==> config.mk <==
export PLATFORM = asap7
export DESIGN_NAME = ascon_word_fifo
export DESIGN_NICKNAME = d
export VERILOG_FILES = /design/src/rtl/ascon_pack.sv /design/src/rtl/ascon_word_fifo.sv
export SDC_FILE = /design/constraint.sdc
export NUM_CORES = 1
export LEC_CHECK = 0
export ABC_AREA = 1
export BUFFER_PORTS_ARGS = -buffer_cell BUFx4_ASAP7_75t_R
export CORE_AREA = 1 1 24.8 25
export CORNER = TC
export DETAILED_ROUTE_END_ITERATION = 10
export DIE_AREA = 0 0 25.8 26
export PLACE_DENSITY = 0.88
export SYNTH_ARGS = -nofsm -noshare
export SYNTH_HDL_FRONTEND = slang
export SYNTH_SLANG_ARGS = --single-unit
export TNS_END_PERCENT = 50
==> constraint.sdc <==
# times in ps, capacitances in fF
create_clock -name clk_i -period 964 [get_ports clk_i]
set_clock_uncertainty 5 [all_clocks]
set_input_delay 192.8 -clock clk_i [delete_from_list [all_inputs] [get_ports clk_i]]
set_output_delay 192.8 -clock clk_i [all_outputs]
set_load 0.5 [all_outputs]
==> src/rtl/ascon_pack.sv <==
`default_nettype none
// +----------------------------------------------------------------------+
// | ascon_pack : shared widths and defaults for the Ascon bus-side blocks |
// | Rev 1.0                                                              |
// +----------------------------------------------------------------------+
package ascon_pack;
  localparam int AsconWordWidth   = 64;
  localparam int BusWidth         = 32;
  localparam int DefaultFifoDepth = 8;
endpackage
`default_nettype wire

==> src/rtl/ascon_word_fifo.sv <==
`default_nettype none
// +----------------------------------------------------------------------+
// | ascon_word_fifo : packs 32-bit bus writes into 64-bit Ascon words and |
// | buffers them in a first-word-fall-through FIFO for the core.         |
// | Rev 1.0                                                              |
// +----------------------------------------------------------------------+
module ascon_word_fifo
  import ascon_pack::*;
#(
  parameter int  DEPTH      = DefaultFifoDepth,
  localparam int LevelWidth = $clog2(DEPTH) + 1
) (
  input  logic                      clk_i,
  input  logic                      rst_n_i,
  input  logic                      wr_en_i,
  input  logic [BusWidth-1:0]       wr_data_i,
  output logic                      wr_ready_o,
  input  logic                      flush_i,
  input  logic                      pop_i,
  output logic [AsconWordWidth-1:0] data_o,
  output logic                      empty_o,
  output logic                      full_o,
  output logic [LevelWidth-1:0]     level_o,
  output logic                      half_valid_o,
  output logic                      overflow_o,
  output logic                      underflow_o
);

  localparam int PtrWidth = $clog2(DEPTH);

  logic [AsconWordWidth-1:0] r_mem [DEPTH];
  logic [PtrWidth-1:0]       r_wr_ptr;
  logic [PtrWidth-1:0]       r_rd_ptr;
  logic [LevelWidth-1:0]     r_level;
  logic [BusWidth-1:0]       r_hi;
  logic                      r_half_valid;
  logic                      r_empty;
  logic                      r_full;
  logic                      r_overflow;
  logic                      r_underflow;

  logic                      w_wr_ready;
  logic                      w_wr_acc;
  logic                      w_push;
  logic                      w_pop;
  logic [LevelWidth-1:0]     w_level_nxt;

  // A lower half may enter a full FIFO only when the head leaves in the same cycle.
  always_comb begin
    w_wr_ready  = !r_half_valid | !r_full | pop_i;
    w_wr_acc    = wr_en_i & w_wr_ready & !flush_i;
    w_push      = w_wr_acc & r_half_valid;
    w_pop       = pop_i & !r_empty & !flush_i;
    w_level_nxt = r_level + LevelWidth'(w_push) - LevelWidth'(w_pop);
  end

  always_ff @(posedge clk_i) begin
    if (!rst_n_i || flush_i) begin
      r_wr_ptr     <= '0;
      r_rd_ptr     <= '0;
      r_level      <= '0;
      r_half_valid <= 1'b0;
      r_empty      <= 1'b1;
      r_full       <= 1'b0;
      r_overflow   <= 1'b0;
      r_underflow  <= 1'b0;
    end else begin
      if (w_push) r_wr_ptr <= r_wr_ptr + PtrWidth'(1);
      if (w_pop)  r_rd_ptr <= r_rd_ptr + PtrWidth'(1);
      r_level <= w_level_nxt;
      r_empty <= (w_level_nxt == '0);
      r_full  <= (w_level_nxt == LevelWidth'(DEPTH));
      if (w_wr_acc) r_half_valid <= !r_half_valid;
      if (wr_en_i && !w_wr_ready) r_overflow  <= 1'b1;
      if (pop_i && r_empty)       r_underflow <= 1'b1;
    end
  end

  // Holding register and storage carry no reset; validity is tracked separately.
  always_ff @(posedge clk_i) begin
    if (w_wr_acc && !r_half_valid) r_hi <= wr_data_i;
    if (w_push) r_mem[r_wr_ptr] <= {r_hi, wr_data_i};
  end

  assign wr_ready_o   = w_wr_ready;
  assign data_o       = r_empty ? '0 : r_mem[r_rd_ptr];
  assign empty_o      = r_empty;
  assign full_o       = r_full;
  assign level_o      = r_level;
  assign half_valid_o = r_half_valid;
  assign overflow_o   = r_overflow;
  assign underflow_o  = r_underflow;

endmodule
`default_nettype wire
# --- Yosys cells after proc, flatten, opt, wreduce, memory -nomap -nowiden ---
# Memory sizes are Yosys's and may differ from the RTL's. A register that Yosys moved wholly into a read port is not among the register bits.
# Cells that the tools add are included.
word_totals:
  word_cells: 38
  n_memories: 1
  ram_bits: 512
  out_inout_bits: 74
  ff_bits: 47
memory_table:
  columns: ["memory", "depth", "width", "read_ports", "rd_ports_with_merged_regs", "wr", "line", "rtl"]
  rows:
  - ["r_mem", 8, 64, 1, 1, 1, "ascon_word_fifo.sv:31", "logic [AsconWordWidth-1:0] r_mem [DEPTH];"]
classes:
  eq_ne: 1
  n_bitwise: 7
  mux: 5
  add_sub_neg: 4
  n_reduce_logical: 11
op_table:
  columns: ["cell", "n"]
  rows:
  - ["$mux 64", 1]
  - ["$add 3x1->3 const B", 2]
  - ["$logic_not 1->1", 6]
  - ["$mux 3", 2]
  - ["$and 1x1->1", 5]
  - ["$add 4x1->4", 1]
  - ["$eq 4x4->1 const B", 1]
  - ["$logic_not 4->1", 1]
  - ["$sub 4x1->4", 1]
  - ["$logic_and 1x1->1", 3]
  - ["$mux 1", 2]
  - ["$or 1x1->1", 2]
  - ["$logic_or 1x1->1", 1]

# --- Logic depth before layout (Yosys ltp) ---
# Gate-level depths: netlist of run 1.
logic_depth:
  depth_word: 9
  depth_mapped: 10

# --- Worst setup path after synthesis of run 1 ---
# OpenSTA, ideal clock, no wires.
synth_timing:
  path_kind: "input-to-reg"
  startpoint: "input flush_i"
  endpoint: "register r_empty, in the netlist empty_o"
  n_path_buf: 0
  t_required_ps: 938.0
  path_stages: 10
  t_arrival_ps: 431.0
  setup_slack_ps: 507.0
  path_cell_list: "INVx1 NAND2x1 NOR2x2 XOR2x2 AND2x2 FAx1 INVx1 NOR2x1 OAI21x1 OAI21x1"
synth_via:
  elab_chain_len: 6
synth_lines:
  columns: ["item", "line", "rtl"]
  rows:
  - ["start: declaration", "ascon_word_fifo.sv:18", "input logic flush_i,"]
  - ["$logic_not 1->1", "ascon_word_fifo.sv:51, ascon_word_fifo.sv:53", null]
  - ["$and 1x1->1", "ascon_word_fifo.sv:51", "w_wr_acc = wr_en_i & w_wr_ready & !flush_i;"]
  - ["$and 1x1->1", "ascon_word_fifo.sv:52", "w_push = w_wr_acc & r_half_valid;"]
  - ["$add 4x1->4", "ascon_word_fifo.sv:54", "w_level_nxt = r_level + LevelWidth'(w_push) - LevelWidth'(w_pop);"]
  - ["$sub 4x1->4", "ascon_word_fifo.sv:54", null]
  - ["$logic_not 4->1", "ascon_word_fifo.sv:71", "r_empty <= (w_level_nxt == '0);"]
  - ["end signal: assignment", "ascon_word_fifo.sv:71", null]
  - ["end: declaration", "ascon_word_fifo.sv:37", "logic r_empty;"]
# Several ways; a longest one is shown, not always the timed one.
# A chain may end at the register's enable or synchronous reset.

==> metrics, run 1 <==
post-CTS resize count 0; Highest Clock Rate 1230 MHz; critical path class register to primary output; Root Buffer BUFx8; flop2flop setup slack 573 ps; DIE WIDTH 25.8 um; Crit path largest cell delay 129 ps; core area 565 sq um; total gr overflow 0; GR Util All Layers 12.7%; DRT Pass-1 Iters 5; most used cell, CP AO21x1; Critical-path top delay cell INVx3; commonest non-fill, non-tap cell in the layout AO21x1; CP Max Fanout 129; Setup crit start kind register; Final Max Slew Viols 0; Slew HR 18.9%; Tcrit/Tclk final 84.1%; placed instance count 2780; DRC violation count after routing 0; Max-cap violations 0; htree depth 1; Worst Path Required 766 ps; post-synthesis compound-gate area fraction 33.1%; setup tns final 0 ps; final core occ 65.9%; status complete, no violations; number of global-route vias before repair 21.8k; Initial Util 64.1%; drt via density 8.42; RSZ-0062 raised after global routing no; unique cell type count in the Yosys netlist 24; DP HPWL 3940 um; most frequent cells in the layout AO21x1 (674), DFFHQNx1 (559), NAND2x1 (522); gp weighted congestion 0.552; crit-path cells BUFx6f > INVx3 > BUFx6f > AO21x1 > AO21x1 > AO21x1 > AOI21x1 > BUFx4; Ports 111; simple-gate portion of the synthesized area 14.3%; Final Hold Viols 0; fraction of layout cells with a size suffix above 1 27.0%; 1st-iter DRT viols 575; Syn Area/Cell 0.133 sq um; Die H 26 um; first-pass GRT wire length 11300 um; nets 2673; Inserted Diodes 0; Finished Layout Cells 2833; PwrDens 3840 nW/um^2; Syn Inst Count 2730; Leakage 396 nW; Worst Max-Slew Pin Slew 260 ps; remaining antenna violation count after routing 0; worst reg2reg path depth 8; Ys Warns 1; total CTS buffers 29; Port-buffer cells 110; XOR/XNOR share of the synthesized area 0.221%; Synth-to-Final Area Change 2.73%; worst setup path endpoint data_o[57]; largest net degree at the start of global routing 182; Synth Net Count 2768; post-synthesis adder-cell area fraction 0.0564%; RR Startpoint half_valid_o$_SDFFE_PP0P_; r2r endpoint r_mem[1][36]$_DFFE_PP_; WL final 7220 um; Cell Rows 88; Pwr Total 1.43 mW; CTS tree done; clk slew on worst S/H paths 18 ps; area leader, netlist DFFHQNx1; vias post-DR 23.9k; post-synthesis register bit count 562; Clock Sinks 562; drt wl/cell 2.55 um; clock latency on the worst-skew pair 102 ps; VDD IR max 1790 uV; CP Data Arrival Time 613 ps; ranking of synthesized cells by area DFFHQNx1 (45%), AO21x1 (16%), OA21x2 (15%); min Tclk post-route 810 ps; Worst setup EP type primary output; Setup Buffers After CTS 0; die area 671 sq um; synthesized cell area 362 sq um; Post-CTS Hold Buffers 0; Clock Path Buffers 3; post-synthesis sequential area ratio 45.3%; HP Class register to register; main combinational cell family by area after synthesis compound AO/OA/AOI/OAI gates; post-synth top area share 45.3%; final setup vio count 0
cell usage after synthesis:
cell        n
NAND3x1     1
INVx3       1
NOR2x2      1
OA21x2    515
FAx1        1
INVx1      56
AO21x1    674
NAND2x1   522
BUFx2     160
OAI21x1     5
AOI21x1    66
NOR3x1      1
BUFx4f     20
BUFx3      43
XOR2x2      5
AND2x2      5
OR3x1      11
BUFx12f     5
DFFHQNx1  562
NOR2x1     40
NAND2x2     1
BUFx6f     27
AND3x1      7
OA211x2     1
where the power goes:
| part | switching [mW] | internal [mW] | total (mW) |
|---|---|---|---|
| clock | 0.240 | 0.279 | 0.519 |
| combinational | 0.0642 | 0.0851 | 0.150 |
| sequential | 0.0245 | 0.736 | 0.761 |
final cells by class:
cell class / count / area (sq um)
Clock buffer: 45 / 12.5
Clock inverter: 8 / 0.933
Fill cell: 2674 / 193
Inverter: 57 / 2.64
Multi-Input combinational cell: 1856 / 173
Sequential cell: 562 / 164
Tap cell: 176 / 5.13
Timing Repair Buffer: 129 / 14.1
state kept, by name, indices dropped and copies added (netlist names), named ones only:
signal / count
level_o: 4
empty_o: 1
r_mem: 512
half_valid_o: 1
underflow_o: 1
full_o: 1
r_wr_ptr: 3
r_rd_ptr: 3
r_hi: 32
overflow_o: 1
logic make-up (layout without fill, tap and decap cells):
kind of cell,count (synthesis),count (layout)
buffers and inverters,312,239
AO/OA/AOI/OAI,1261,1261
XOR/XNOR,5,5
adder cells (fa/ha/maj),1,1
flip-flops,562,562
AND/OR/NAND/NOR,589,589
layer usage:
metal	routed length [um]	track usage (%)
M5	126	1.70
M7	0	0
M6	0	0
M2	2590	29.7
M3	3700	27.7
M4	800	2.22
worst max-delay path: cells and delay by family, from the launching register on:
family	cells	cell delay, ps
flip-flops	1	63
AO/OA/AOI/OAI	4	100
buffers and inverters	4	303
stage by stage:
| stage | instance area, sq um | setup slack, ps | hold slack [ps] |
|---|---|---|---|
| after floorplan | 362 | 507 | 57.9 |
| after global placement | 359 | 259 | 55.7 |
| after CTS | 372 | 151 | 59.8 |
| after detailed placement | 359 | 261 | 58.4 |
| after global routing | 372 | 123 | 60.5 |
| final | 372 | 154 | 59.8 |
how the worst min path moves through the flow:
stage / start / end / slack, ps / cells past startpoint
3_5_place_dp: r_rd_ptr[2]$_SDFFE_PP0P_ / register / 58 / 2
2_1_floorplan: r_mem[7][10]$_DFFE_PP_ / r_mem[7][10]$_DFFE_PP_ / 58 / 2
3_3_place_gp: r_rd_ptr[2]$_SDFFE_PP0P_ / register / 56 / 2
6_report: r_mem[7][17]$_DFFE_PP_ / r_mem[7][17]$_DFFE_PP_ / 60 / 2
5_1_grt: r_mem[7][31]$_DFFE_PP_ / r_mem[7][31]$_DFFE_PP_ / 61 / 2
4_1_cts: r_mem[3][27]$_DFFE_PP_ / r_mem[3][27]$_DFFE_PP_ / 60 / 2
Power figures use the tool's default switching activity.
==> run 2, diff against run 1 <==
--- a/config.mk
+++ b/config.mk
@@ -7,11 +7,11 @@
 export LEC_CHECK = 0
 export ABC_AREA = 1
 export BUFFER_PORTS_ARGS = -buffer_cell BUFx4_ASAP7_75t_R
-export CORE_AREA = 1 1 24.8 25
+export CORE_AREA = 1 1 25.3 25.5
 export CORNER = TC
 export DETAILED_ROUTE_END_ITERATION = 10
-export DIE_AREA = 0 0 25.8 26
-export PLACE_DENSITY = 0.88
+export DIE_AREA = 0 0 26.3 26.5
+export PLACE_DENSITY = 0.86
 export SYNTH_ARGS = -nofsm -noshare
 export SYNTH_HDL_FRONTEND = slang
 export SYNTH_SLANG_ARGS = --single-unit
==> constraint.sdc (replaced) <==
# times in ps, capacitances in fF
create_clock -name clk_i -period 840 [get_ports clk_i]
set_clock_uncertainty 5 [all_clocks]
set_input_delay 168 -clock clk_i [delete_from_list [all_inputs] [get_ports clk_i]]
set_output_delay 168 -clock clk_i [all_outputs]
set_load 0.5 [all_outputs]
==> run 2 against run 1 <==
Against the previous run:
- routed wire length shrank 1.1%
- flip-flop and latch count is the same
- largest power group unchanged
- clock power grew 11%
==> metrics, run 2 (synthesis results as in run 1) <==
status complete, no violations; Tcrit/Tclk final 97.8%; Post-CTS Hold Buffers 0; PwrDens 4350 nW/um^2; Worst Path Required 667 ps; total gr overflow 0; final setup vio count 0; Synth-to-Final Area Change 2.81%; critical path class register to primary output; setup tns final 0 ps; fraction of layout cells with a size suffix above 1 27.2%; CTS tree done; min Tclk post-route 822 ps; htree depth 1; commonest non-fill, non-tap cell in the layout AO21x1; clock latency on the worst-skew pair 101 ps; RR Startpoint half_valid_o$_SDFFE_PP0P_; setup slack after layout 18.4 ps; DIE WIDTH 26.3 um; drt via density 8.27; worst setup path endpoint data_o[7]; number of flip-flops in the largest register 512; Clock Sinks 562; RSZ-0062 raised after global routing no; Root Buffer BUFx8; number of global-route vias before repair 21.8k; post-CTS resize count 0; most used cell, CP AO21x1; Critical-path top delay cell DFFHQNx3; remaining antenna violation count after routing 0; largest register by flop count r_mem; CP Max Fanout 70; WL final 7140 um; vias post-DR 23.5k; GR Util All Layers 12.0%; flop2flop setup slack 408 ps; Setup crit start kind register; gp weighted congestion 0.551; Worst setup EP type primary output; Worst Max-Slew Pin Slew 257 ps; Clock Path Buffers 3; Port-buffer cells 110; 1st-iter DRT viols 549; Setup WS pre-CTS 174 ps; largest net degree at the start of global routing 144; crit-path cells INVx4 > BUFx24 > BUFx6f > AO21x1 > AO21x1 > AO21x1 > AOI21x1 > BUFx4; DP HPWL 4070 um; worst reg2reg path depth 8; VDD IR max 1880 uV; most frequent cells in the layout AO21x1 (674), DFFHQNx1 (559), NAND2x1 (522); Crit path largest cell delay 130 ps; Ports 111; Initial Util 61.5%; DRT Pass-1 Iters 4; die area 697 sq um; first-pass GRT wire length 11100 um; clk slew on worst S/H paths 18 ps; Cell Rows 90; total CTS buffers 29; Leakage 397 nW; r2r endpoint r_mem[3][31]$_DFFE_PP_; Final Hold Viols 0; Inserted Diodes 0; Setup Buffers After CTS 0; CP Data Arrival Time 649 ps; DRC violation count after routing 0; Die H 26.5 um; core area 589 sq um; nets 2680; drt wl/cell 2.51 um; Final Max Slew Viols 0; Highest Clock Rate 1220 MHz; filler cell count 2792; Max-cap violations 0; HP Class register to register; Slew HR 19.6%
-- run 2: how the worst min path moves through the flow --
stage | from | slack [ps] | to | cells past startpoint
finish | r_mem[7][58]$_DFFE_PP_ | 60 | r_mem[7][58]$_DFFE_PP_ | 2
global route | r_mem[7][59]$_DFFE_PP_ | 61 | r_mem[7][59]$_DFFE_PP_ | 2
CTS | r_mem[7][21]$_DFFE_PP_ | 60 | r_mem[7][21]$_DFFE_PP_ | 2
detailed placement | r_rd_ptr[2]$_SDFFE_PP0P_ | 58 | register | 2
global placement | r_rd_ptr[2]$_SDFFE_PP0P_ | 56 | register | 2
floorplan | r_mem[7][10]$_DFFE_PP_ | 58 | r_mem[7][10]$_DFFE_PP_ | 2
-- run 2: area by class of cell --
| class | count | area (sq um) | share of cell area (%) |
|---|---|---|---|
| clock buffer | 43 | 11.9 | 3.18 |
| tap | 180 | 5.25 | 1.41 |
| multi-input combinational | 1856 | 173 | 46.4 |
| inverter | 57 | 2.64 | 0.709 |
| sequential | 562 | 164 | 44.0 |
| clock inverter | 9 | 0.816 | 0.219 |
| timing repair buffer | 136 | 15.1 | 4.05 |
-- run 2: power by group --
| part | switching [mW] | leakage [nW] | internal, mW |
|---|---|---|---|
| registers | 0.0276 | 121 | 0.845 |
| clock network | 0.273 | 19.4 | 0.303 |
| logic | 0.0740 | 257 | 0.0978 |
| total | 0.374 | 397 | 1.25 |
-- run 2: stage by stage --
step                      total power, mW  hold WS [ps]  util [%]  instances  cell area [sq um]
after global routing                 1.65          60.9      63.2       2843                372
after CTS                            1.62          60.0      63.1       2842                372
after floorplan                      1.05          57.9         -       2730                362
after global placement               1.07          56.1      61.0       2790                359
final                                1.62          59.7      63.2       2843                372
after detailed placement             1.07          57.5      61.0       2790                359
-- run 2: critical path, delay by kind of cell (launching register included) --
family / cells / cell delay, ps
compound gates: 4 / 110
buf+inv: 4 / 205
flops: 1 / 130
-- run 2: per-layer routing --
metal  global-route usage, %  wire [um]  up-vias
M1                         -          -     9001
M2                      28.0       2560    12939
M3                      25.7       3610     1427
M4                      2.52        823      134
M5                      1.69        145        0
M6                         0          0        0
M7                         0          0        -
